This design was run with modified .lib files in place of the original ASAP7 PDK's. Gate delays, capacitances and power were changed (see the excerpt below), so these are not the results of the original ASAP7. The PDK's .lef, .gds and wire RC files are unchanged.

`src/rtl/wb_scoreboard_pkg.sv`:
```
// Shared definitions for the writeback scoreboard: default sizing and drain FSM encoding.
package wb_scoreboard_pkg;

    localparam int SB_NREGS = 32;
    localparam int SB_CNT_W = 2;

    typedef enum logic [1:0] {
        SB_RUN   = 2'd0,
        SB_DRAIN = 2'd1,
        SB_DONE  = 2'd2
    } sb_state_e;

    // Plain-vector aliases so state registers stay simple logic vectors
    localparam logic [1:0] ST_RUN   = SB_RUN;
    localparam logic [1:0] ST_DRAIN = SB_DRAIN;
    localparam logic [1:0] ST_DONE  = SB_DONE;

endpackage

```
`src/rtl/wb_scoreboard_if.sv`:
```
// Issue/writeback/control bundle between the pipeline (master) and the scoreboard (slave).
interface wb_scoreboard_if
    import wb_scoreboard_pkg::*;
#(
    parameter int NREGS = SB_NREGS
);

    logic             issue_valid;
    logic             issue_reg_write;
    logic [4:0]       issue_rd;
    logic [4:0]       issue_rs;
    logic [4:0]       issue_rt;
    logic             issue_uses_rs;
    logic             issue_uses_rt;
    logic             reg_write_wb;
    logic [4:0]       rd_wb;
    logic             flush;
    logic             drain_req;
    logic             stall_id;
    logic             drain_done;
    logic [NREGS-1:0] busy_mask;
    logic [15:0]      stall_cnt;
    logic             underflow_err;

    modport master (
        output issue_valid, issue_reg_write, issue_rd, issue_rs, issue_rt,
               issue_uses_rs, issue_uses_rt, reg_write_wb, rd_wb, flush, drain_req,
        input  stall_id, drain_done, busy_mask, stall_cnt, underflow_err
    );

    modport slave (
        input  issue_valid, issue_reg_write, issue_rd, issue_rs, issue_rt,
               issue_uses_rs, issue_uses_rt, reg_write_wb, rd_wb, flush, drain_req,
        output stall_id, drain_done, busy_mask, stall_cnt, underflow_err
    );

endinterface

```
`src/rtl/wb_scoreboard_sb_counter.sv`:
```
// One pending-write counter: saturating up/down, synchronous clear has priority.
module sb_counter
    import wb_scoreboard_pkg::*;
#(
    parameter int CNT_W = SB_CNT_W
) (
    input  logic             clk,
    input  logic             reset,
    input  logic             inc,
    input  logic             dec,
    input  logic             clr,
    output logic [CNT_W-1:0] count
);

    localparam logic [CNT_W-1:0] CNT_MAX = '1;
    localparam logic [CNT_W-1:0] CNT_ONE = CNT_W'(1);

    // Simultaneous inc and dec cancel out
    always_ff @(posedge clk or negedge reset) begin
        if (!reset) begin
            count <= '0;
        end else if (clr) begin
            count <= '0;
        end else if (inc && !dec && count != CNT_MAX) begin
            count <= count + CNT_ONE;
        end else if (dec && !inc && count != '0) begin
            count <= count - CNT_ONE;
        end
    end

endmodule

```
`src/rtl/wb_scoreboard.sv`:
```
// Register-file scoreboard: tracks pending writes per register, stalls ID on hazards,
// and supports pipeline flush and a drain handshake.
module wb_scoreboard
    import wb_scoreboard_pkg::*;
#(
    parameter int NREGS = SB_NREGS,
    parameter int CNT_W = SB_CNT_W
) (
    input  logic clk,
    input  logic reset,
    wb_scoreboard_if.slave sb
);

    localparam logic [CNT_W-1:0] CNT_MAX = '1;
    localparam logic [CNT_W-1:0] CNT_ONE = CNT_W'(1);

    logic [CNT_W-1:0] cnt [NREGS];
    logic [NREGS-1:0] inc;
    logic [NREGS-1:0] dec;
    logic [NREGS-1:0] hit_wb;
    logic [NREGS-1:0] eff_busy;
    logic [NREGS-1:0] nxt_zero;
    logic [NREGS-1:0] busy_q;
    logic [15:0]      stall_cnt_q;
    logic [1:0]       state;
    logic [1:0]       state_nxt;
    logic             underflow_q;
    logic             stall;
    logic             accept;
    logic             busy_rs;
    logic             busy_rt;
    logic             rd_full;
    logic             all_zero_nxt;

    // Writeback updates the file at negedge, so a register whose only pending write
    // retires this cycle is already readable by ID.
    for (genvar i = 0; i < NREGS; i++) begin : g_reg
        assign hit_wb[i]   = sb.reg_write_wb && (sb.rd_wb == 5'(i));
        assign eff_busy[i] = (cnt[i] != '0) && !(hit_wb[i] && cnt[i] == CNT_ONE);
        if (i == 0) begin : g_zero
            assign cnt[i] = '0;
            assign inc[i] = 1'b0;
            assign dec[i] = 1'b0;
        end else begin : g_cnt
            assign inc[i] = accept && (sb.issue_rd == 5'(i));
            assign dec[i] = hit_wb[i] && (cnt[i] != '0);
            sb_counter #(.CNT_W(CNT_W)) u_cnt (
                .clk   (clk),
                .reset (reset),
                .inc   (inc[i]),
                .dec   (dec[i]),
                .clr   (sb.flush),
                .count (cnt[i])
            );
        end
        assign nxt_zero[i] = sb.flush ||
                             (!inc[i] && (cnt[i] == '0 || (cnt[i] == CNT_ONE && dec[i])));
    end

    assign busy_rs      = sb.issue_uses_rs && eff_busy[sb.issue_rs];
    assign busy_rt      = sb.issue_uses_rt && eff_busy[sb.issue_rt];
    assign rd_full      = sb.issue_reg_write && (cnt[sb.issue_rd] == CNT_MAX) &&
                          !hit_wb[sb.issue_rd];
    assign stall        = sb.issue_valid &&
                          (busy_rs || busy_rt || rd_full || state != ST_RUN);
    assign accept       = sb.issue_valid && !stall && sb.issue_reg_write &&
                          (sb.issue_rd != 5'd0);
    assign all_zero_nxt = &nxt_zero;

    // Drain completes when the counters will be empty after this cycle's update
    always_comb begin
        state_nxt = state;
        case (state)
            ST_RUN:   if (sb.drain_req) state_nxt = ST_DRAIN;
            ST_DRAIN: if (sb.flush || all_zero_nxt) state_nxt = ST_DONE;
            ST_DONE:  if (!sb.drain_req) state_nxt = ST_RUN;
            default:  state_nxt = ST_RUN;
        endcase
    end

    always_ff @(posedge clk or negedge reset) begin
        if (!reset) begin
            state       <= ST_RUN;
            busy_q      <= '0;
            stall_cnt_q <= '0;
            underflow_q <= 1'b0;
        end else begin
            state  <= state_nxt;
            busy_q <= ~nxt_zero;
            if (sb.issue_valid && stall && stall_cnt_q != 16'hFFFF) begin
                stall_cnt_q <= stall_cnt_q + 16'd1;
            end
            if (sb.reg_write_wb && sb.rd_wb != 5'd0 && cnt[sb.rd_wb] == '0) begin
                underflow_q <= 1'b1;
            end
        end
    end

    assign sb.stall_id      = stall;
    assign sb.drain_done    = (state == ST_DONE);
    assign sb.busy_mask     = busy_q;
    assign sb.stall_cnt     = stall_cnt_q;
    assign sb.underflow_err = underflow_q;

endmodule
```
`src/flat_wrapper.sv`:
```
// flat-port wrapper written by rule: the top's interface ports become plain ports
module wb_scoreboard_flat import wb_scoreboard_pkg::*;
#(
    parameter int NREGS = SB_NREGS,
    parameter int CNT_W = SB_CNT_W
)
  (clk, reset, sb_issue_valid, sb_issue_reg_write, sb_issue_rd, sb_issue_rs, sb_issue_rt, sb_issue_uses_rs, sb_issue_uses_rt, sb_reg_write_wb, sb_rd_wb, sb_flush, sb_drain_req, sb_stall_id, sb_drain_done, sb_busy_mask, sb_stall_cnt, sb_underflow_err);
  wb_scoreboard_if #(.NREGS(NREGS)) sb_i ();
  input  logic clk;
  input  logic reset;
  input wire logic [$bits(sb_i.issue_valid)-1:0] sb_issue_valid;
  input wire logic [$bits(sb_i.issue_reg_write)-1:0] sb_issue_reg_write;
  input wire logic [$bits(sb_i.issue_rd)-1:0] sb_issue_rd;
  input wire logic [$bits(sb_i.issue_rs)-1:0] sb_issue_rs;
  input wire logic [$bits(sb_i.issue_rt)-1:0] sb_issue_rt;
  input wire logic [$bits(sb_i.issue_uses_rs)-1:0] sb_issue_uses_rs;
  input wire logic [$bits(sb_i.issue_uses_rt)-1:0] sb_issue_uses_rt;
  input wire logic [$bits(sb_i.reg_write_wb)-1:0] sb_reg_write_wb;
  input wire logic [$bits(sb_i.rd_wb)-1:0] sb_rd_wb;
  input wire logic [$bits(sb_i.flush)-1:0] sb_flush;
  input wire logic [$bits(sb_i.drain_req)-1:0] sb_drain_req;
  output wire logic [$bits(sb_i.stall_id)-1:0] sb_stall_id;
  output wire logic [$bits(sb_i.drain_done)-1:0] sb_drain_done;
  output wire logic [$bits(sb_i.busy_mask)-1:0] sb_busy_mask;
  output wire logic [$bits(sb_i.stall_cnt)-1:0] sb_stall_cnt;
  output wire logic [$bits(sb_i.underflow_err)-1:0] sb_underflow_err;
  assign sb_i.issue_valid = sb_issue_valid;
  assign sb_i.issue_reg_write = sb_issue_reg_write;
  assign sb_i.issue_rd = sb_issue_rd;
  assign sb_i.issue_rs = sb_issue_rs;
  assign sb_i.issue_rt = sb_issue_rt;
  assign sb_i.issue_uses_rs = sb_issue_uses_rs;
  assign sb_i.issue_uses_rt = sb_issue_uses_rt;
  assign sb_i.reg_write_wb = sb_reg_write_wb;
  assign sb_i.rd_wb = sb_rd_wb;
  assign sb_i.flush = sb_flush;
  assign sb_i.drain_req = sb_drain_req;
  assign sb_stall_id = sb_i.stall_id;
  assign sb_drain_done = sb_i.drain_done;
  assign sb_busy_mask = sb_i.busy_mask;
  assign sb_stall_cnt = sb_i.stall_cnt;
  assign sb_underflow_err = sb_i.underflow_err;
  wb_scoreboard #(.NREGS(NREGS), .CNT_W(CNT_W)) u_core (.clk(clk), .reset(reset), .sb(sb_i));
endmodule
```
`config.mk`:
```
export PLATFORM = asap7
export DESIGN_NAME = wb_scoreboard_flat
export DESIGN_NICKNAME = d
export VERILOG_FILES = /design/src/rtl/wb_scoreboard_pkg.sv /design/src/rtl/wb_scoreboard_if.sv /design/src/rtl/wb_scoreboard_sb_counter.sv /design/src/rtl/wb_scoreboard.sv /design/src/flat_wrapper.sv
export SDC_FILE = /design/constraint.sdc
export NUM_CORES = 1
export LEC_CHECK = 0
export BUFFER_PORTS_ARGS = -buffer_cell BUFx2_ASAP7_75t_R
export CELL_PAD_IN_SITES_DETAIL_PLACEMENT = 1
export CELL_PAD_IN_SITES_GLOBAL_PLACEMENT = 2
export CORE_UTILIZATION = 43
export CORNER = WC
export DETAILED_ROUTE_END_ITERATION = 16
export HOLD_SLACK_MARGIN = 2.0
export PLACE_DENSITY = 0.9
export SLEW_MARGIN = 25
export SYNTH_ARGS = -nofsm -noshare
export SYNTH_HDL_FRONTEND = slang
export SYNTH_HIERARCHICAL = 1
export SYNTH_MINIMUM_KEEP_SIZE = 0
export SYNTH_SLANG_ARGS = --single-unit
export WC_NLDM_LIB_FILES = /design/modified/asap7sc7p5t_AO_RVT_SS_nldm_211120.lib /design/modified/asap7sc7p5t_INVBUF_RVT_SS_nldm_220122.lib /design/modified/asap7sc7p5t_OA_RVT_SS_nldm_211120.lib /design/modified/asap7sc7p5t_SIMPLE_RVT_SS_nldm_211120.lib /design/modified/asap7sc7p5t_SEQ_RVT_SS_nldm_220123.lib
```
`constraint.sdc`:
```
# times in ps, capacitances in fF
create_clock -name clk -period 3000 [get_ports clk]
set_input_delay 600 -clock clk [delete_from_list [all_inputs] [get_ports clk]]
set_output_delay 600 -clock clk [all_outputs]
set_load 3 [all_outputs]
```
`asap7_excerpts/config.mk`:
```
# Excerpt of asap7/config.mk
# The design's config.mk overrides what is set with ?=.
export DONT_USE_CELLS          = *x1p*_ASAP7* *xp*_ASAP7*
export DONT_USE_CELLS          += SDF* ICG*
export IO_PLACER_H             ?= M4
export IO_PLACER_V             ?= M5
export PLACE_DENSITY ?= 0.60
export MIN_ROUTING_LAYER       ?= M2
export MIN_CLK_ROUTING_LAYER   ?= M4
export MAX_ROUTING_LAYER       ?= M7
```
`asap7_excerpts/tech.lef`:
```
# Excerpt of asap7/lef/asap7_tech_1x_201209.lef
LAYER M1
  TYPE ROUTING ;
  DIRECTION VERTICAL ;
  PITCH 0.036 ;
  WIDTH 0.018 ;
END M1
LAYER M2
  TYPE ROUTING ;
  DIRECTION HORIZONTAL ;
  WIDTH 0.018 ;
  PITCH 0.045 0.036 ;
END M2
LAYER M3
  TYPE ROUTING ;
  DIRECTION VERTICAL ;
  PITCH 0.036 ;
  WIDTH 0.018 ;
END M3
LAYER M4
  TYPE ROUTING ;
  DIRECTION HORIZONTAL ;
  PITCH 0.048 ;
  WIDTH 0.024 ;
END M4
LAYER M5
  TYPE ROUTING ;
  DIRECTION VERTICAL ;
  PITCH 0.048 ;
  WIDTH 0.024 ;
END M5
LAYER M6
  TYPE ROUTING ;
  DIRECTION HORIZONTAL ;
  PITCH 0.064 ;
  WIDTH 0.032 ;
END M6
LAYER M7
  TYPE ROUTING ;
  DIRECTION VERTICAL ;
  PITCH 0.064 ;
  WIDTH 0.032 ;
  TYPE ROUTING ;
  DIRECTION VERTICAL ;
END M7
# Excerpt of asap7/lef/asap7sc7p5t_28_R_1x_220121a.lef
SITE asap7sc7p5t
  CLASS CORE ;
  SIZE 0.054 BY 0.270 ;
END asap7sc7p5t
```
`asap7_excerpts/setRC.tcl`:
```
# Excerpt of asap7/setRC.tcl
# kohm/um and fF/um, for estimates until the routed wires are extracted.
set_layer_rc -layer M2 -resistance 4.62311E-02 -capacitance 1.84542E-01
set_layer_rc -layer M3 -resistance 3.63251E-02 -capacitance 1.53955E-01
set_layer_rc -layer M4 -resistance 2.03083E-02 -capacitance 1.89434E-01
set_layer_rc -layer M5 -resistance 1.93005E-02 -capacitance 1.71593E-01
set_layer_rc -layer M6 -resistance 1.18619E-02 -capacitance 1.76146E-01
set_layer_rc -layer M7 -resistance 1.25311E-02 -capacitance 1.47030E-01
set_wire_rc -signal -resistance 3.23151E-02 -capacitance 1.73323E-01
set_wire_rc -clock -resistance 5.13971E-02 -capacitance 1.44549E-01
```
`asap7_excerpts/modified/cells.lib`:
```
/* modified .lib: these are not the original PDK's values */
/* Excerpt of the modified library that the flow read. It holds, for a selection of cell families,
   the type with the most total area after synthesis of run 1. Some cells of the worst setup path
   after synthesis of run 1 are included. Delay tables are given for some arcs of that path, cut to
   the rows and columns near its slews and loads. Of an arc's conditions, only those that set its
   delay on the path are kept. Further tables are examples, with their first few index points only.
   All files have the units and conditions of the first. Other cells, attributes and tables are
   omitted. */
/* /design/modified/asap7sc7p5t_AO_RVT_SS_nldm_211120.lib (modified) */
library (asap7sc7p5t_AO_RVT_SS_nldm_211120) {
  delay_model : table_lookup;
  capacitive_load_unit (1,ff);
  leakage_power_unit : "1pW";
  time_unit : "1ps";
  voltage_unit : "1V";
  input_threshold_pct_fall : 50;
  input_threshold_pct_rise : 50;
  nom_voltage : 0.63;
  output_threshold_pct_fall : 50;
  output_threshold_pct_rise : 50;
  slew_lower_threshold_pct_fall : 10;
  slew_lower_threshold_pct_rise : 10;
  slew_upper_threshold_pct_fall : 90;
  slew_upper_threshold_pct_rise : 90;
  lu_table_template (delay_template_7x7_x1) {
    variable_1 : input_net_transition;
    variable_2 : total_output_net_capacitance;
  }
  power_lut_template (power_template_7x7_x1) {
    variable_1 : input_transition_time;
    variable_2 : total_output_net_capacitance;
  }
  cell (AO21x1_ASAP7_75t_R) {
    area : 0.08748;
    leakage_power () {
      value : 2712.47;
    }
    pin (Y) {
      direction : output;
      function : "(A1 * A2) + (B)";
      internal_power () {
        related_pin : "B";
        when : "(!A1 * !A2)";
        rise_power (power_template_7x7_x1) {
          index_1 ("5, 10");
          index_2 ("0.72, 1.44, 2.88");
          values ( \
            "0.0602742, 0.0622515, 0.0637626", \
            "0.0585283, 0.060582, 0.0622359" \
          );
        }
      }
    }
    pin (A1) {
      direction : input;
      capacitance : 0.514506;
    }
    pin (A2) {
      direction : input;
      capacitance : 0.528252;
    }
    pin (B) {
      direction : input;
      capacitance : 0.529141;
    }
  }
  cell (AOI211x1_ASAP7_75t_R) {
    area : 0.17496;
    pin (Y) {
      direction : output;
      function : "(!A1 * !B * !C) + (!A2 * !B * !C)";
      timing () {
        related_pin : "C";
        timing_sense : negative_unate;
        timing_type : combinational;
        when : "(!A1 * A2 * !B)";
        cell_rise (delay_template_7x7_x1) {
          index_1 ("10, 20, 40");
          index_2 ("2.88, 5.76");
          values ( \
            "38.3903, 64.3671", \
            "40.8631, 66.9892", \
            "46.2456, 72.1136" \
          );
        }
      }
    }
    pin (A1) {
      direction : input;
      capacitance : 0.760731;
    }
    pin (A2) {
      direction : input;
      capacitance : 0.842862;
    }
    pin (B) {
      direction : input;
      capacitance : 0.820116;
    }
    pin (C) {
      direction : input;
      capacitance : 0.904409;
    }
  }
}
/* /design/modified/asap7sc7p5t_INVBUF_RVT_SS_nldm_220122.lib (modified) */
library (asap7sc7p5t_INVBUF_RVT_SS_nldm_211120) {
  lu_table_template (delay_template_7x7_x1) {
    variable_1 : input_net_transition;
    variable_2 : total_output_net_capacitance;
  }
  cell (BUFx2_ASAP7_75t_R) {
    area : 0.0729;
    leakage_power () {
      value : 2998.58;
    }
    pin (Y) {
      direction : output;
      function : "A";
    }
    pin (A) {
      direction : input;
      capacitance : 0.51663;
    }
  }
  cell (BUFx3_ASAP7_75t_R) {
    area : 0.08748;
    pin (Y) {
      direction : output;
      function : "A";
      timing () {
        related_pin : "A";
        timing_sense : positive_unate;
        timing_type : combinational;
        cell_rise (delay_template_7x7_x1) {
          index_1 ("5, 10, 20");
          index_2 ("2.88, 5.76");
          values ( \
            "28.6876, 36.2487", \
            "30.6724, 38.248", \
            "34.8911, 42.4562" \
          );
        }
      }
    }
    pin (A) {
      direction : input;
      capacitance : 0.599461;
    }
  }
  cell (INVx1_ASAP7_75t_R) {
    area : 0.04374;
    leakage_power () {
      value : 1159.74;
    }
    pin (Y) {
      direction : output;
      function : "!A";
      timing () {
        related_pin : "A";
        timing_sense : negative_unate;
        timing_type : combinational;
        cell_rise (delay_template_7x7_x1) {
          index_1 ("5, 10, 20");
          index_2 ("0.72, 1.44, 2.88");
          values ( \
            "11.2277, 16.5243, 26.9829", \
            "13.2272, 18.5604, 29.0309", \
            "17.1873, 22.6325, 33.1266" \
          );
        }
      }
    }
    pin (A) {
      direction : input;
      capacitance : 0.752396;
    }
  }
}
/* /design/modified/asap7sc7p5t_OA_RVT_SS_nldm_211120.lib (modified) */
library (asap7sc7p5t_OA_RVT_SS_nldm_211120) {
  lu_table_template (delay_template_7x7_x1) {
    variable_1 : input_net_transition;
    variable_2 : total_output_net_capacitance;
  }
  cell (OA211x2_ASAP7_75t_R) {
    area : 0.11664;
    leakage_power () {
      value : 2761.01;
    }
    pin (Y) {
      direction : output;
      function : "(A1 * B * C) + (A2 * B * C)";
      timing () {
        related_pin : "A1";
        timing_sense : positive_unate;
        timing_type : combinational;
        cell_rise (delay_template_7x7_x1) {
          index_1 ("5, 10");
          index_2 ("1.44, 2.88, 5.76");
          values ( \
            "26.1054, 30.6073, 38.1431", \
            "27.0628, 31.5536, 39.0986" \
          );
        }
      }
    }
    pin (A1) {
      direction : input;
      capacitance : 0.50682;
    }
    pin (A2) {
      direction : input;
      capacitance : 0.539171;
    }
    pin (B) {
      direction : input;
      capacitance : 0.408735;
    }
    pin (C) {
      direction : input;
      capacitance : 0.420175;
    }
  }
}
/* /design/modified/asap7sc7p5t_SIMPLE_RVT_SS_nldm_211120.lib (modified) */
library (asap7sc7p5t_SIMPLE_RVT_SS_nldm_211120) {
  lu_table_template (delay_template_7x7_x1) {
    variable_1 : input_net_transition;
    variable_2 : total_output_net_capacitance;
  }
  power_lut_template (power_template_7x7_x1) {
    variable_1 : input_transition_time;
    variable_2 : total_output_net_capacitance;
  }
  cell (AND2x2_ASAP7_75t_R) {
    area : 0.08748;
    pin (Y) {
      direction : output;
      function : "(A * B)";
      timing () {
        related_pin : "B";
        timing_sense : positive_unate;
        timing_type : combinational;
        cell_fall (delay_template_7x7_x1) {
          index_1 ("20, 40");
          index_2 ("2.88, 5.76, 11.52");
          values ( \
            "41.4822, 50.0987, 65.7825", \
            "49.1665, 57.6853, 73.2755" \
          );
        }
      }
    }
    pin (A) {
      direction : input;
      capacitance : 0.653344;
    }
    pin (B) {
      direction : input;
      capacitance : 0.715966;
    }
  }
  cell (AND3x1_ASAP7_75t_R) {
    area : 0.08748;
    leakage_power () {
      value : 2533.1;
    }
    pin (Y) {
      direction : output;
      function : "(A * B * C)";
      internal_power () {
        related_pin : "C";
        rise_power (power_template_7x7_x1) {
          index_1 ("5, 10, 20");
          index_2 ("0.72, 1.44, 2.88");
          values ( \
            "0.0686553, 0.0712066, 0.0738299", \
            "0.0670169, 0.0695115, 0.0721321", \
            "0.0647346, 0.0670712, 0.0696356" \
          );
        }
      }
    }
    pin (A) {
      direction : input;
      capacitance : 0.801055;
    }
    pin (B) {
      direction : input;
      capacitance : 0.746254;
    }
    pin (C) {
      direction : input;
      capacitance : 0.745101;
    }
  }
  cell (NAND2x1_ASAP7_75t_R) {
    area : 0.08748;
    leakage_power () {
      value : 1346.27;
    }
    pin (Y) {
      direction : output;
      function : "(!A) + (!B)";
      timing () {
        related_pin : "B";
        timing_sense : negative_unate;
        timing_type : combinational;
        cell_fall (delay_template_7x7_x1) {
          index_1 ("20, 40, 80");
          index_2 ("1.44, 2.88, 5.76");
          values ( \
            "15.9355, 21.7789, 33.4207", \
            "20.8476, 28.1445, 40.0492", \
            "27.1114, 37.2014, 52.123" \
          );
        }
      }
    }
    pin (A) {
      direction : input;
      capacitance : 1.08213;
    }
    pin (B) {
      direction : input;
      capacitance : 1.0816;
    }
  }
  cell (NOR2x1_ASAP7_75t_R) {
    area : 0.08748;
    leakage_power () {
      value : 1731.24;
    }
    pin (Y) {
      direction : output;
      function : "(!A * !B)";
      timing () {
        related_pin : "A";
        timing_sense : negative_unate;
        timing_type : combinational;
        cell_rise (delay_template_7x7_x1) {
          index_1 ("5, 10");
          index_2 ("0.72, 1.44");
          values ( \
            "10.1796, 13.5742", \
            "11.3711, 14.7908" \
          );
        }
      }
    }
    pin (A) {
      direction : input;
      capacitance : 1.30688;
    }
    pin (B) {
      direction : input;
      capacitance : 1.32836;
    }
  }
  cell (OR3x1_ASAP7_75t_R) {
    area : 0.08748;
    leakage_power () {
      value : 1249.81;
    }
    pin (Y) {
      direction : output;
      function : "(A) + (B) + (C)";
    }
    pin (A) {
      direction : input;
      capacitance : 0.823768;
    }
    pin (B) {
      direction : input;
      capacitance : 0.766355;
    }
    pin (C) {
      direction : input;
      capacitance : 0.767136;
    }
  }
  cell (OR5x1_ASAP7_75t_R) {
    area : 0.11664;
    pin (Y) {
      direction : output;
      function : "(A) + (B) + (C) + (D) + (E)";
      timing () {
        related_pin : "E";
        timing_sense : positive_unate;
        timing_type : combinational;
        cell_fall (delay_template_7x7_x1) {
          index_1 ("20, 40");
          index_2 ("0.72, 1.44, 2.88, 5.76");
          values ( \
            "76.6619, 84.0265, 95.6497, 114.444", \
            "79.8686, 87.2293, 98.8833, 117.654" \
          );
        }
      }
    }
    pin (A) {
      direction : input;
      capacitance : 0.724587;
    }
    pin (B) {
      direction : input;
      capacitance : 0.652108;
    }
    pin (C) {
      direction : input;
      capacitance : 0.649791;
    }
    pin (D) {
      direction : input;
      capacitance : 0.651711;
    }
    pin (E) {
      direction : input;
      capacitance : 0.707505;
    }
  }
  cell (TIEHIx1_ASAP7_75t_R) {
    area : 0.04374;
    leakage_power () {
      value : 1.99748;
    }
    pin (H) {
      direction : output;
      function : "1";
    }
  }
  cell (XNOR2x2_ASAP7_75t_R) {
    area : 0.16038;
    leakage_power () {
      value : 3575.16;
    }
    pin (Y) {
      direction : output;
      function : "(A * B) + (!A * !B)";
      timing () {
        related_pin : "A";
        timing_sense : positive_unate;
        timing_type : combinational;
        when : "B";
        cell_rise (delay_template_7x7_x1) {
          index_1 ("5, 10, 20");
          index_2 ("1.44, 2.88");
          values ( \
            "27.392, 32.4472", \
            "28.5288, 33.5858", \
            "30.7693, 35.817" \
          );
        }
      }
    }
    pin (A) {
      direction : input;
      capacitance : 1.27209;
    }
    pin (B) {
      direction : input;
      capacitance : 1.2109;
    }
  }
}
/* /design/modified/asap7sc7p5t_SEQ_RVT_SS_nldm_220123.lib (modified) */
library (asap7sc7p5t_SEQ_RVT_SS_nldm_220123) {
  lu_table_template (delay_template_7x7) {
    variable_1 : input_net_transition;
    variable_2 : total_output_net_capacitance;
  }
  power_lut_template (passive_power_template_7x1) {
    variable_1 : input_transition_time;
  }
  cell (DFFASRHQNx1_ASAP7_75t_R) {
    area : 0.37908;
    leakage_power () {
      value : 8969.83;
    }
    pin (QN) {
      direction : output;
      function : "IQN";
      timing () {
        related_pin : "CLK";
        timing_sense : non_unate;
        timing_type : rising_edge;
        cell_rise (delay_template_7x7) {
          index_1 ("5, 10, 20");
          index_2 ("0.72, 1.44");
          values ( \
            "51.2795, 56.8085", \
            "52.5321, 58.071", \
            "55.0606, 60.6048" \
          );
        }
      }
    }
    pin (CLK) {
      direction : input;
      capacitance : 0.533798;
      internal_power () {
        when : "(!D * !RESETN * !SETN * !QN)";
        rise_power (passive_power_template_7x1) {
          index_1 ("5, 10, 20");
          values ( \
            "0.146465, 0.14538, 0.143662" \
          );
        }
      }
    }
    pin (D) {
      direction : input;
      capacitance : 0.649208;
    }
    pin (RESETN) {
      direction : input;
      capacitance : 0.865951;
    }
    pin (SETN) {
      direction : input;
      capacitance : 1.26248;
    }
    ff (IQN,IQNN) {
      clear : "!SETN";
      clocked_on : "CLK";
      next_state : "!D";
      preset : "!RESETN";
    }
  }
}
```
The following results are with the modified .lib, not the original.
==> Yosys cells after proc, flatten, opt, wreduce, memory -nomap -nowiden <==
Cells that the tools add are included.
{ "op_classes": {"magnitude_cmp": 5, "addsub": 63, "n_bitwise": 3, "muxes": 109, "eq_ne": 131, "reduce_logical": 616} }
{ "op_table": {"columns": ["operator", "n"], "rows": [
  ["logical AND 1 bit", 354],
  ["2-to-1 mux 2 bit", 100],
  ["equality test 5 bit (second input constant)", 32],
  ["zero test 1 bit", 95],
  ["nonzero test 3 bit", 31],
  ["equality test 5 x 4 -> 1 bit (second input constant)", 16],
  ["zero test 2 bit", 33],
  ["logical OR 1 bit", 66],
  ["!= test 2 bit (second input constant)", 33],
  ["equality test 2 x 1 -> 1 bit (second input constant)", 32],
  ["nonzero test 2 bit", 32],
  ["adder 2 x 1 -> 2 bit (second input constant)", 31],
  ["subtractor 2 x 1 -> 2 bit (second input constant)", 31],
  ["equality test 5 x 3 -> 1 bit (second input constant)", 8],
  ["NOT 32 bit", 1],
  ["AND reduction 31 bit", 1],
  ["binary-select mux 2 bit (select 5 bit)", 2],
  ["equality test 5 x 2 -> 1 bit (second input constant)", 4],
  ["< comparator 5 x 6 -> 1 bit (second input constant)", 3],
  ["adder 16 x 1 -> 16 bit (second input constant)", 1],
  ["!= test 16 bit (second input constant)", 1],
  ["binary-select mux 1 bit (select 5 bit)", 3],
  ["greater-or-equal comparator 6 bit (second input constant)", 2],
  ["NOT 5 -> 6 bit", 2],
  ["other kinds (8)", 13]
]} }
{ "word_totals": {"out_inout_bits": 51, "input_bits": 29, "regBits": 113, "wordCells": 962} }

==> Logic depth before layout (Yosys ltp) <==
Gate-level depths: netlist of run 1.
{ "logic_depth": {"depth_word": 24, "mapped_depth": 17} }

==> Cells and area by module <==
The synthesis of run 1 kept the hierarchy.
{ "modules_own_cells": {"columns": ["module", "area_per_inst_um2", "n_inst", "cells_each"], "rows": [
  ["wb_scoreboard", 90.527, 1, 799],
  ["sb_counter", 1.895, 31, 16]
]} }

==> Worst setup path after synthesis of run 1 <==
Ideal clock, no wire load.
{ "synth_timing": {"path_type": "input to output", "startpoint": "input sb_rd_wb[2]", "endpoint": "output sb_stall_id", "cell_stages": 13, "path_slack_ps": 1196.9, "t_arrival_ps": 1203.1, "required_ps": 2400.0, "path_buffers": 4, "path_cell_list": "BUFx3 NAND2x1 BUFx6f OR5x1 AO32x1 OR4x1 OR4x1 AO32x1 AOI211x1 BUFx6f BUFx6f NAND2x1 AND2x2"} }
{ "synth_via": {"elab_chain_len": 12} }
{ "synth_lines": {"columns": ["element", "line_no", "rtl"], "rows": [
  ["start: declaration", "flat_wrapper.sv:19", "input wire logic [$bits(sb_i.rd_wb)-1:0] sb_rd_wb;"],
  ["equality test 5 x 1 -> 1 bit, or another cell as far along", "wb_scoreboard.sv:38", "assign hit_wb[i] = sb.reg_write_wb && (sb.rd_wb == 5'(i));"],
  ["logical AND 1 bit", "wb_scoreboard.sv:38", null],
  ["logical AND 1 bit", "wb_scoreboard.sv:39", "assign eff_busy[i] = (cnt[i] != '0) && !(hit_wb[i] && cnt[i] == CNT_ONE);"],
  ["zero test 1 bit", "wb_scoreboard.sv:39", null],
  ["logical AND 1 bit", "wb_scoreboard.sv:39", null],
  ["binary-select mux 1 bit (select 5 bit), on equally long branches", "wb_scoreboard.sv:60, wb_scoreboard.sv:61", null],
  ["2-to-1 mux 1 bit, on equally long branches", "wb_scoreboard.sv:60, wb_scoreboard.sv:61", null],
  ["logical AND 1 bit, on equally long branches", "wb_scoreboard.sv:60, wb_scoreboard.sv:61", null],
  ["logical OR 1 bit", "wb_scoreboard.sv:65", "(busy_rs || busy_rt || rd_full || state != ST_RUN);"],
  ["logical OR 1 bit (*) (2 in a row)", "wb_scoreboard.sv:65", null],
  ["logical AND 1 bit (*)", "wb_scoreboard.sv:64", "assign stall = sb.issue_valid &&"],
  ["end: declaration", "flat_wrapper.sv:22", "output wire logic [$bits(sb_i.stall_id)-1:0] sb_stall_id;"]
]} }
Every way passes the cells marked *; elsewhere a longest branch is shown, timed or not. The select of a mux whose other input is x is not followed.

==> Worst setup path in the final report of run 1 <==
{ "layout_timing": {"startpoint": "input sb_issue_rd[0]", "endpoint": "output sb_stall_id"} }
{ "layout_via": {"elab_chain_len": 10} }
{ "layout_lines": {"columns": ["element", "line_no", "rtl"], "rows": [
  ["start: declaration", "flat_wrapper.sv:13", "input wire logic [$bits(sb_i.issue_rd)-1:0] sb_issue_rd;"],
  ["NOT 5 -> 6 bit (implied by the code)", "wb_scoreboard.sv:62", "assign rd_full = sb.issue_reg_write && (cnt[sb.issue_rd] == CNT_MAX) &&"],
  ["binary-select mux 2 bit (select 5 bit)", "wb_scoreboard.sv:62", null],
  ["2-to-1 mux 2 bit (implied by the code) (2 in a row)", "wb_scoreboard.sv:62", null],
  ["equality test 2 bit", "wb_scoreboard.sv:62", null],
  ["logical AND 1 bit", "wb_scoreboard.sv:62", null],
  ["logical AND 1 bit (*)", "wb_scoreboard.sv:62", null],
  ["logical OR 1 bit (*) (2 in a row)", "wb_scoreboard.sv:65", null],
  ["logical AND 1 bit (*)", "wb_scoreboard.sv:64", null]
]} }
Marks and branches as above.

==> Use of the excerpt's cells after synthesis of run 1 <==
{ "synth_cell_usage": {"columns": ["lib_cell", "n", "area_um2"], "rows": [
  ["DFFASRHQNx1", 112, 42.457],
  ["AO21x1", 137, 11.985],
  ["AND3x1", 126, 11.022],
  ["INVx1", 196, 8.573],
  ["OR3x1", 80, 6.998],
  ["NAND2x1", 79, 6.911],
  ["AOI211x1", 34, 5.949],
  ["OA211x2", 51, 5.949],
  ["AND2x2", 62, 5.424],
  ["BUFx2", 47, 3.426],
  ["OR5x1", 24, 2.799],
  ["XNOR2x2", 9, 1.443],
  ["TIEHIx1", 32, 1.400],
  ["NOR2x1", 12, 1.050],
  ["BUFx3", 8, 0.700],
  ["types not in the excerpt (31)", 286, 33.199],
  ["total", 1295, 149.285]
]} }

==> Worst setup path after synthesis of run 1, arc by arc <==
Ideal clock, no wire load.
{ "synth_path_start": {"path_type": "input to output", "input_arrival_ps": 600.0} }
{ "synth_arcs": {"columns": ["lib_cell", "arc", "edge_in_out", "in_slew_ps", "load_fF", "cell_delay_ps", "out_arrival_ps"], "rows": [
  ["BUFx3", "A to Y", "rise to rise", 0.0, 4.37, 30.6, 630.6],
  ["NAND2x1", "B to Y", "rise to fall", 30.5, 1.79, 20.1, 650.7],
  ["BUFx6f", "A to Y", "fall to fall", 23.5, 7.43, 39.6, 690.3],
  ["OR5x1", "E to Y", "fall to fall", 22.4, 2.06, 89.4, 779.7],
  ["AO32x1", "A1 to Y", "fall to fall", 42.1, 0.76, 46.9, 826.7],
  ["OR4x1", "B to Y", "fall to fall", 18.7, 0.76, 58.7, 885.3],
  ["OR4x1", "B to Y", "fall to fall", 23.8, 0.43, 56.6, 941.9],
  ["AO32x1", "A3 to Y", "fall to fall", 20.1, 1.71, 52.7, 994.6],
  ["AOI211x1", "C to Y", "fall to rise", 26.8, 3.77, 50.7, 1045.3],
  ["BUFx6f", "A to Y", "rise to rise", 88.3, 7.88, 56.3, 1101.6],
  ["BUFx6f", "A to Y", "rise to rise", 30.7, 7.57, 40.1, 1141.7],
  ["NAND2x1", "B to Y", "rise to fall", 27.6, 1.45, 17.8, 1159.5],
  ["AND2x2", "B to Y", "fall to fall", 24.5, 3.00, 43.6, 1203.1]
]} }
{ "synth_path_end": {"t_arrival_ps": 1203.1, "required_ps": 2400.0, "path_slack_ps": 1196.9} }

The following results are with the modified .lib, not the original.
==> impl_metrics.json, run 1 <==
{
  "arrival_ps": 1350,
  "num_vias": 13100,
  "clk_latency_ps": 130,
  "wl_per_cell_um": 2.89,
  "rows": 68,
  "tns_ps": 0,
  "synth-simple-area-share": 0.288,
  "hold_viol_final": 0,
  "grt_pass1_vias": 11600,
  "p_leak_nw": 2890,
  "drive_gt1_frac": 0.251,
  "root_buffer": "BUFx4",
  "worstPathMaxFanout": 35,
  "drt_iter0_markers": 374,
  "synth_ff_type": "DFFASRHQNx1",
  "finClkSkew_ps": 13.3,
  "path_clk_slew_ps": 65,
  "post-route-util": 0.471,
  "hold_class": "flip-flop to flip-flop",
  "status": "complete, no violations",
  "fin_crit_sh": 0.650,
  "cp-start-kind": "primary input",
  "floorplan.core_area_um2": 341,
  "cp.depth": 12,
  "path_cells": "BUFx3 -> BUFx3 -> NOR2x1 -> AND3x1 -> AO32x1 -> OR3x1 -> OR5x1 -> AO32x1 -> AOI211x1 -> NAND2x1 -> AND2x2 -> BUFx2",
  "synth-warning-count": 64,
  "reg2reg_depth": 15,
  "syn_avg_cell_area_um2": 0.115,
  "switching_power_uw": 34.2,
  "powerDensity_nw_per_um2": 408,
  "comb_power_share": 0.424,
  "switching_share": 0.522,
  "ys_ff_latch": 112,
  "area_growth_pct": 7.71,
  "synth_fa_ha_area_frac": 0,
  "tightestPinTransition_ps": 243,
  "path_buf_inv": 3,
  "critPathTopFamily": "simple AND/OR/NAND/NOR gates",
  "die_area_um2": 426,
  "io_pins": 80,
  "postCtsSetupBuffers": 0,
  "finalCriticalPeriod_ps": 1950,
  "antenna_cells": 0,
  "holdPathStages": 1,
  "cts_resized": 0,
  "yosysUniqueCellTypes": 46,
  "fmax_mhz": 513,
  "cp_slowest_stage_delay_ps": 139,
  "relSlewSlack": 0.241,
  "viasPerCell": 8.42,
  "clkSinkCount": 112,
  "worst-setup-path-type": "primary input to output port",
  "h-tree-depth": 3,
  "synth_comb_area_leader": "compound AO/OA/AOI/OAI gates",
  "die_w_um": 20.6,
  "syn-cell-area_um2": 149,
  "place_congestion": 0.681,
  "cpMaxStageDelayCell": "BUFx3",
  "seq_area_frac_synth": 0.284,
  "seqPwrFrac": 0.267,
  "track_usage": 0.124,
  "slew_violations": 0,
  "grt_first_pass_wirelength_um": 6620,
  "clk_path_buf_depth": 2,
  "grt_max_degree": 47,
  "synth-async-reset-ratio": 1.00,
  "wl_um": 4510,
  "maxCapViolCount": 0,
  "fin_nets": 1446,
  "start_util": 0.438,
  "synth-xor-area-share": 0.0130,
  "portBuffers": 78,
  "p_int_uw": 28.5,
  "finalSetupViolCount": 0,
  "drc": 0,
  "drt.antenna.violating_nets": 0,
  "cts_made_buffers": 9,
  "worst_ep_required_time_ps": 2400,
  "cp-end-kind": "output port",
  "grt-ovfl-total": 0,
  "synth_compound_area_frac": 0.299,
  "rsz0062_at_grt": "false",
  "peakVddDrop_mv": 0.213,
  "drt-pass1-iter-count": 6,
  "place_hpwl_um": 3590,
  "die_y_um": 20.6,
  "synth_cells": 1295,
  "cts_tree": "built",
  "total_power_uw": 65.5,
  "power_frac_clock": 0.309,
  "ctsHoldBuffers": 0
}
## registers in the layout, summed over array words and instances (netlist names)
register,count
u_core/g.g_cnt.u_cnt/count,62
u_core/sb.busy_mask,31
u_core/sb.stall_cnt,16
u_core/state,2
u_core/sb.underflow_err,1
## routing by layer
layer  vias up  GRT usage  routed length (um)
M1        4673          -                   -
M2        7305      0.288                1630
M3        1010      0.251                2180
M4         124     0.0379                 583
M5           4     0.0294                 110
M6           2          0                   4
M7           -          0                   0
## cells in the mapped netlist, drive strengths merged (3+ instances only)
library cell  number  share of area
NOR2              12         0.0070
AOI21             43          0.034
OR3               80          0.047
AOI211            34          0.040
OA31               6         0.0088
OA22               5         0.0049
NAND2             80          0.047
DFFASRHQN        112           0.28
OR2               24          0.014
AO221             15          0.015
BUF               61          0.035
AND2              62          0.036
OA211             51          0.040
AO32              18          0.014
OA21              41          0.028
NAND3              3         0.0041
AO31               4         0.0063
AND5               9         0.0070
XNOR2             10          0.011
OAI21              5         0.0039
AOI221             7         0.0096
AO21             137          0.080
AND3             127          0.075
AO22               7         0.0062
AND4               6         0.0041
OR5               25          0.020
INV              230          0.071
OR4               36          0.025
TIEHI             32         0.0094
## cell usage in the layout (no fill, tap or decap), drive strengths merged, types with 51 or more instances in the layout
cell and n:
OA211 51, INV 235, TIEHI 112, BUF 101
DFFASRHQN 112, AND2 62, AO21 137, NAND2 80
AND3 127, OR3 80
## per-stage QoR
| step | instances | instance area (um^2) | setup WS (ps) | hold WS (ps) |
|---|---|---|---|---|
| 2_1_floorplan | 1375 | 153 | 1197 | 58.7 |
| 5_1_grt | 1558 | 161 | 1035 | 59.9 |
| 4_1_cts | 1556 | 160 | 1062 | 59.0 |
| 3_5_place_dp | 1540 | 158 | 1062 | 60.5 |
| 6_report | 1558 | 161 | 1050 | 58.0 |
| 3_3_place_gp | 1538 | 158 | 1073 | 59.5 |
## kinds of logic (layout without fill, tap and decap cells)
logic type | Yosys count | count (layout)
and+or+nand+nor | 466 | 466
DFF | 112 | 112
AOI/OAI and AO/OA | 381 | 381
other | 33 | 113
xor gates and xnor gates | 12 | 12
buffers and inverters | 291 | 338
## worst paths after layout
| path | start | end | slack (ps) |
|---|---|---|---|
| hold reg to reg | u_core/sb.stall_cnt[15] | u_core/sb.stall_cnt[14] | 58 |
| setup / recovery | sb_issue_rd[0] | sb_stall_id | 1050 |
| max in group asynchronous | reset | u_core/sb.stall_cnt[2] | 2121 |
| min in group asynchronous | reset | u_core/g_reg[23].g_cnt.u_cnt/count[0] | 493 |
| setup reg to reg | u_core/g_reg[7].g_cnt.u_cnt/count[0] | u_core/g_reg[12].g_cnt.u_cnt/count[0] | 2142 |
| hold / removal | u_core/sb.stall_cnt[15] | u_core/sb.stall_cnt[14] | 58 |
## power by group through the flow
| stage | Sequential (mW) | Clock (mW) | Combinational [mW] |
|---|---|---|---|
| after detailed placement | 0.0180 | 0 | 0.0273 |
| after global placement | 0.0180 | 0 | 0.0263 |
| after floorplan | 0.0177 | 0 | 0.0219 |
| final | 0.0175 | 0.0202 | 0.0278 |
| after global routing | 0.0177 | 0.0215 | 0.0287 |
| after CTS | 0.0175 | 0.0207 | 0.0274 |
## area by class of cell
class / count / area, um^2
multi-input cells: 859 / 89.6
tie cells: 113 / 4.94
flip-flops and latches: 112 / 42.5
clock inverters: 7 / 1.12
inverters: 230 / 10.6
fillers: 2460 / 180
well taps: 136 / 3.97
clock buffers: 9 / 0.919
repair buffers: 92 / 7.20
Power figures use the tool's default switching activity.
==> run 2, diff against run 1 <==
--- a/config.mk
+++ b/config.mk
@@ -8,11 +8,11 @@
 export BUFFER_PORTS_ARGS = -buffer_cell BUFx2_ASAP7_75t_R
 export CELL_PAD_IN_SITES_DETAIL_PLACEMENT = 1
 export CELL_PAD_IN_SITES_GLOBAL_PLACEMENT = 2
-export CORE_UTILIZATION = 43
+export CORE_UTILIZATION = 36
 export CORNER = WC
 export DETAILED_ROUTE_END_ITERATION = 16
 export HOLD_SLACK_MARGIN = 2.0
-export PLACE_DENSITY = 0.9
+export PLACE_DENSITY = 0.8
 export SLEW_MARGIN = 25
 export SYNTH_ARGS = -nofsm -noshare
 export SYNTH_HDL_FRONTEND = slang
==> constraint.sdc (replaced) <==
# times in ps, capacitances in fF
create_clock -name clk -period 1610 [get_ports clk]
set_input_delay 322 -clock clk [delete_from_list [all_inputs] [get_ports clk]]
set_output_delay 322 -clock clk [all_outputs]
set_load 3 [all_outputs]
The following results are with the modified .lib, not the original.
==> impl_metrics.json, run 2 (synthesis results as in run 1) <==
{
  "clk_latency_ps": 132,
  "wl_per_cell_um": 2.98,
  "tns_ps": 0,
  "comb_power_share": 0.417,
  "holdPathStages": 1,
  "power_frac_clock": 0.306,
  "grt-ovfl-total": 0,
  "fin_crit_sh": 0.853,
  "tightestPinTransition_ps": 223,
  "min_to": "u_core/sb.stall_cnt[14]",
  "finalSetupViolCount": 0,
  "rows": 75,
  "drc": 0,
  "place_hpwl_um": 3770,
  "layout_commonest_cell": "INVx1",
  "cts_made_buffers": 9,
  "worst_ep_required_time_ps": 1288,
  "worstPathMaxFanout": 22,
  "path_cells": "BUFx2 -> INVx1 -> OR5x1 -> AO21x1 -> AO221x1 -> OR2x2 -> AO221x1 -> NAND2x1 -> NAND2x1 -> AND2x2 -> BUFx2",
  "reg2reg_depth": 13,
  "dr_wl_m4_um": 497,
  "powerDensity_nw_per_um2": 722,
  "h-tree-depth": 3,
  "clkSinkCount": 112,
  "die_w_um": 22.4,
  "worst-setup-path-type": "primary input to output port",
  "cpMaxStageDelayCell": "INVx1",
  "wl_m2_um": 1850,
  "postCtsSetupBuffers": 0,
  "p_int_uw": 52.2,
  "path_clk_slew_ps": 60,
  "finalCriticalPeriod_ps": 1373,
  "reg2reg_slack_ps": 727,
  "antenna_cells": 0,
  "p_leak_nw": 2890,
  "maxCapViolCount": 0,
  "cts_tree": "built",
  "seqPwrFrac": 0.277,
  "viasPerCell": 8.34,
  "min-delay-start": "u_core/sb.stall_cnt[15]",
  "grt_max_degree": 44,
  "dp.cells": 1559,
  "finClkSkew_ps": 13.2,
  "final_cell_mix": "195 x INVx1, 137 x AO21x1, 126 x AND3x1",
  "num_vias": 13100,
  "drt-pass1-iter-count": 4,
  "grt_pass1_vias": 11600,
  "drive_gt1_frac": 0.252,
  "area_growth_pct": 7.89,
  "largest_register_ffs": 62,
  "hold_viol_final": 0,
  "drt.antenna.violating_nets": 0,
  "track_usage": 0.111,
  "r2r-start": "u_core/g_reg[11].g_cnt.u_cnt/count[1]",
  "cts_resized": 0,
  "drt_iter0_markers": 309,
  "root_buffer": "BUFx4",
  "m3_length_um": 2270,
  "highest_layer": "M5",
  "fmax_mhz": 728,
  "clk_path_buf_depth": 2,
  "cp_slowest_stage_delay_ps": 143,
  "rsz0062_at_grt": "false",
  "grt_first_pass_wirelength_um": 6830,
  "slew_violations": 0,
  "status": "complete, no violations",
  "ctsHoldBuffers": 0,
  "wl_um": 4690,
  "r2r-end": "u_core/sb.stall_cnt[10]",
  "switching_power_uw": 61.2,
  "hold_class": "flip-flop to flip-flop",
  "io_pins": 80,
  "place_congestion": 0.649,
  "top_register": "u_core/g.g_cnt.u_cnt/count",
  "arrival_ps": 1051,
  "floorplan.core_area_um2": 411,
  "fin_nets": 1449,
  "die_y_um": 22.4,
  "die_area_um2": 500,
  "switching_share": 0.526,
  "relSlewSlack": 0.305,
  "peakVddDrop_mv": 0.578,
  "portBuffers": 78,
  "final_cell_count_no_fill": 1574,
  "cp-start-kind": "primary input",
  "cp-end-kind": "output port",
  "start_util": 0.363
}
==> run 2: cell count changes in the layout (fill, tap and decap cells not counted), sizes merged <==
| cell | before | now |
|---|---|---|
| CKINVDC | 2 | 1 |
| INV | 235 | 234 |
| BUF | 101 | 105 |
==> run 2: area by class of cell <==
class	instances	area, um^2
fill	2673	250
multi-input combinational	859	89.6
sequential	112	42.5
inverter	230	10.6
timing repair buffer	95	7.41
tie	113	4.94
tap	150	4.37
clock buffer	10	1.02
clock inverter	5	0.685
==> run 2: worst max-delay path by stage <==
stage                 from                       to  slack [ps]  cells after the start
2_1_floorplan  sb_rd_wb[2]              sb_stall_id         363                     13
6_report       sb_rd_wb[0]              sb_stall_id         237                     11
3_3_place_gp   sb_rd_wb[0]  u_core/sb.stall_cnt[10]         221                     13
4_1_cts        sb_rd_wb[0]              sb_stall_id         254                     11
5_1_grt        sb_rd_wb[0]              sb_stall_id         226                     11
3_5_place_dp   sb_rd_wb[0]  u_core/sb.stall_cnt[10]         200                     13
==> run 2: worst max-delay path: cells and delay by family <==
| kind | cells | cell delay [ps] |
|---|---|---|
| AO/OA/AOI/OAI | 3 | 169 |
| AND/OR/NAND/NOR | 5 | 264 |
| buffers and inverters | 3 | 283 |
==> run 2: through the flow <==
stage / instance area [um^2] / setup slack, ps / hold slack (ps) / utilization / power, mW
2_1_floorplan: 153 / 363 / 58.7 / - / 0.0714
3_3_place_gp: 159 / 221 / 62.0 / 0.386 / 0.0804
3_5_place_dp: 159 / 200 / 62.3 / 0.388 / 0.0810
4_1_cts: 161 / 254 / 55.2 / 0.392 / 0.117
5_1_grt: 161 / 226 / 57.1 / 0.392 / 0.122
6_report: 161 / 237 / 54.4 / 0.392 / 0.116
==> run 2: power groups by stage <==
stage	clock [mW]	combinational, mW	sequential [mW]
3_5_place_dp	0	0.0478	0.0332
2_1_floorplan	0	0.0389	0.0325
5_1_grt	0.0389	0.0502	0.0325
6_report	0.0356	0.0485	0.0322
3_3_place_gp	0	0.0473	0.0331
4_1_cts	0.0370	0.0479	0.0322
==> run 2: metal layers <==
layer,up-vias,track usage
M3,881,0.223
M2,7491,0.265
M6,0,0
M1,4678,-
M4,70,0.0323
M5,0,0.0188
M7,-,0
==> run 3, diff against run 2 <==
--- a/config.mk
+++ b/config.mk
@@ -5,14 +5,14 @@
 export SDC_FILE = /design/constraint.sdc
 export NUM_CORES = 1
 export LEC_CHECK = 0
-export BUFFER_PORTS_ARGS = -buffer_cell BUFx2_ASAP7_75t_R
 export CELL_PAD_IN_SITES_DETAIL_PLACEMENT = 1
 export CELL_PAD_IN_SITES_GLOBAL_PLACEMENT = 2
-export CORE_UTILIZATION = 36
+export CORE_UTILIZATION = 38
 export CORNER = WC
 export DETAILED_ROUTE_END_ITERATION = 16
+export DONT_BUFFER_PORTS = 1
 export HOLD_SLACK_MARGIN = 2.0
-export PLACE_DENSITY = 0.8
+export PLACE_DENSITY = 0.81
 export SLEW_MARGIN = 25
 export SYNTH_ARGS = -nofsm -noshare
 export SYNTH_HDL_FRONTEND = slang
The following results are with the modified .lib, not the original.
==> impl_metrics.json, run 3 (synthesis results as in run 1) <==
{
  "status": "complete, no violations",
  "drt_iter0_markers": 315,
  "stdcell_area_um2": 154,
  "largest_register_ffs": 62,
  "final_cell_count_no_fill": 1483,
  "drt.antenna.violating_nets": 0,
  "viasPerCell": 8.50,
  "grt_first_pass_wirelength_um": 6650,
  "cpMaxStageDelayCell": "AND2x2",
  "drc": 0,
  "cts_tree": "built",
  "grt_max_degree": 113,
  "hold_viol_final": 0,
  "path_cells": "INVx1 -> AND2x2 -> AO32x1 -> OR3x1 -> OR5x1 -> AO32x1 -> AOI211x1 -> NAND2x1 -> AND2x2",
  "worstPathMaxFanout": 63,
  "final_cell_mix": "194 x INVx1, 137 x AO21x1, 126 x AND3x1",
  "rows": 73,
  "dp.cells": 1467,
  "finClkSkew_ps": 14.3,
  "floorplan.core_area_um2": 390,
  "postCtsSetupBuffers": 0,
  "peakVddDrop_mv": 0.477,
  "grt-ovfl-total": 0,
  "p_leak_nw": 2660,
  "num_vias": 12600,
  "grt_pass1_vias": 11000,
  "place_congestion": 0.640,
  "hold_class": "flip-flop to flip-flop",
  "powerDensity_nw_per_um2": 694,
  "relSlewSlack": 0.326,
  "die_area_um2": 476,
  "h-tree-depth": 3,
  "layout_commonest_cell": "INVx1",
  "maxCapViolCount": 0,
  "ctsHoldBuffers": 0,
  "critPathTopFamily": "simple AND/OR/NAND/NOR gates",
  "cp_slowest_stage_delay_ps": 97,
  "wl_per_cell_um": 3.09,
  "path_buf_inv": 1,
  "place_hpwl_um": 3610,
  "path_clk_slew_ps": 64,
  "io_pins": 80,
  "portBuffers": 0,
  "die_y_um": 21.8,
  "rsz0062_at_grt": "false",
  "setup_ws_ps": 396,
  "fin_nets": 1361,
  "clkSinkCount": 112,
  "fmax_mhz": 823,
  "root_buffer": "BUFx4",
  "worst_ep_required_time_ps": 1288,
  "start_util": 0.383,
  "area_growth_pct": 3.20,
  "fin_crit_sh": 0.754,
  "slew_violations": 0,
  "arrival_ps": 892,
  "clk_latency_ps": 132,
  "dp_slack_ps": 384,
  "wl_um": 4580,
  "cp-start-kind": "primary input",
  "placed_cell_area_um2": 152,
  "finalSetupViolCount": 0,
  "worst-setup-path-type": "primary input to output port",
  "finalCriticalPeriod_ps": 1214,
  "track_usage": 0.113,
  "clk_path_buf_depth": 2,
  "cts_resized": 0,
  "tightestPinTransition_ps": 216,
  "die_w_um": 21.8,
  "top_register": "u_core/g.g_cnt.u_cnt/count",
  "post-route-util": 0.396,
  "cp-end-kind": "output port",
  "antenna_cells": 0,
  "cts_made_buffers": 9,
  "drive_gt1_frac": 0.204,
  "drt-pass1-iter-count": 6,
  "tns_ps": 0
}
## run 3: cell count changes in the layout (fill, tap and decap cells not counted), sizes merged
cell	change
BUF	-89
CKINVDC	-1
INV	+3
## run 3: per-stage QoR
step                      hold WS [ps]  power [mW]
after floorplan                   58.7      0.0714
after global placement            63.4      0.0706
after detailed placement          66.1      0.0711
after CTS                         53.3       0.108
after global routing              55.1       0.112
final                             52.2       0.107
## run 3: per-layer routing
metal / up-vias / share of wire / GRT usage / wire, um
M1: 4504 / - / - / -
M2: 7097 / 0.37 / 0.264 / 1690
M3: 904 / 0.47 / 0.218 / 2140
M4: 94 / 0.13 / 0.0461 / 612
M5: 2 / 0.027 / 0.0263 / 125
M6: 2 / 0 / 0 / 0
M7: - / 0.0013 / 0.00141 / 6
## run 3: power breakdown
group | total (mW) | switching (mW) | internal, mW
sequential | 0.0322 | 0.00318 | 0.0286
clock | 0.0364 | 0.0269 | 0.00946
combinational | 0.0384 | 0.0253 | 0.0109
total | 0.107 | 0.0554 | 0.0489
## run 3: path summary, 6_finish.rpt
check | slack [ps] | cells past startpoint | endpoint | from
max | 396 | 9 | sb_stall_id | sb_issue_rd[0]
min | 52 | 1 | u_core/sb.stall_cnt[14] | u_core/sb.stall_cnt[15]
max reg2reg | 752 | 13 | u_core/sb.stall_cnt[10] | u_core/g_reg[7].g_cnt.u_cnt/count[0]
min reg2reg | 52 | 1 | u_core/sb.stall_cnt[14] | u_core/sb.stall_cnt[15]
max in group asynchronous | 1368 | 0 | u_core/sb.stall_cnt[15] | reset
min in group asynchronous | 169 | 0 | u_core/sb.busy_mask[24] | reset
## run 3: cell type report
class                      instances  area (um^2)
tap                              146         4.26
inverter                         230         10.6
clock buffer                       9        0.919
fill                            2532          235
clock inverter                     7        0.656
timing repair buffer               7        0.656
multi-input combinational        859         89.6
sequential                       112         42.5
tie                              113         4.94
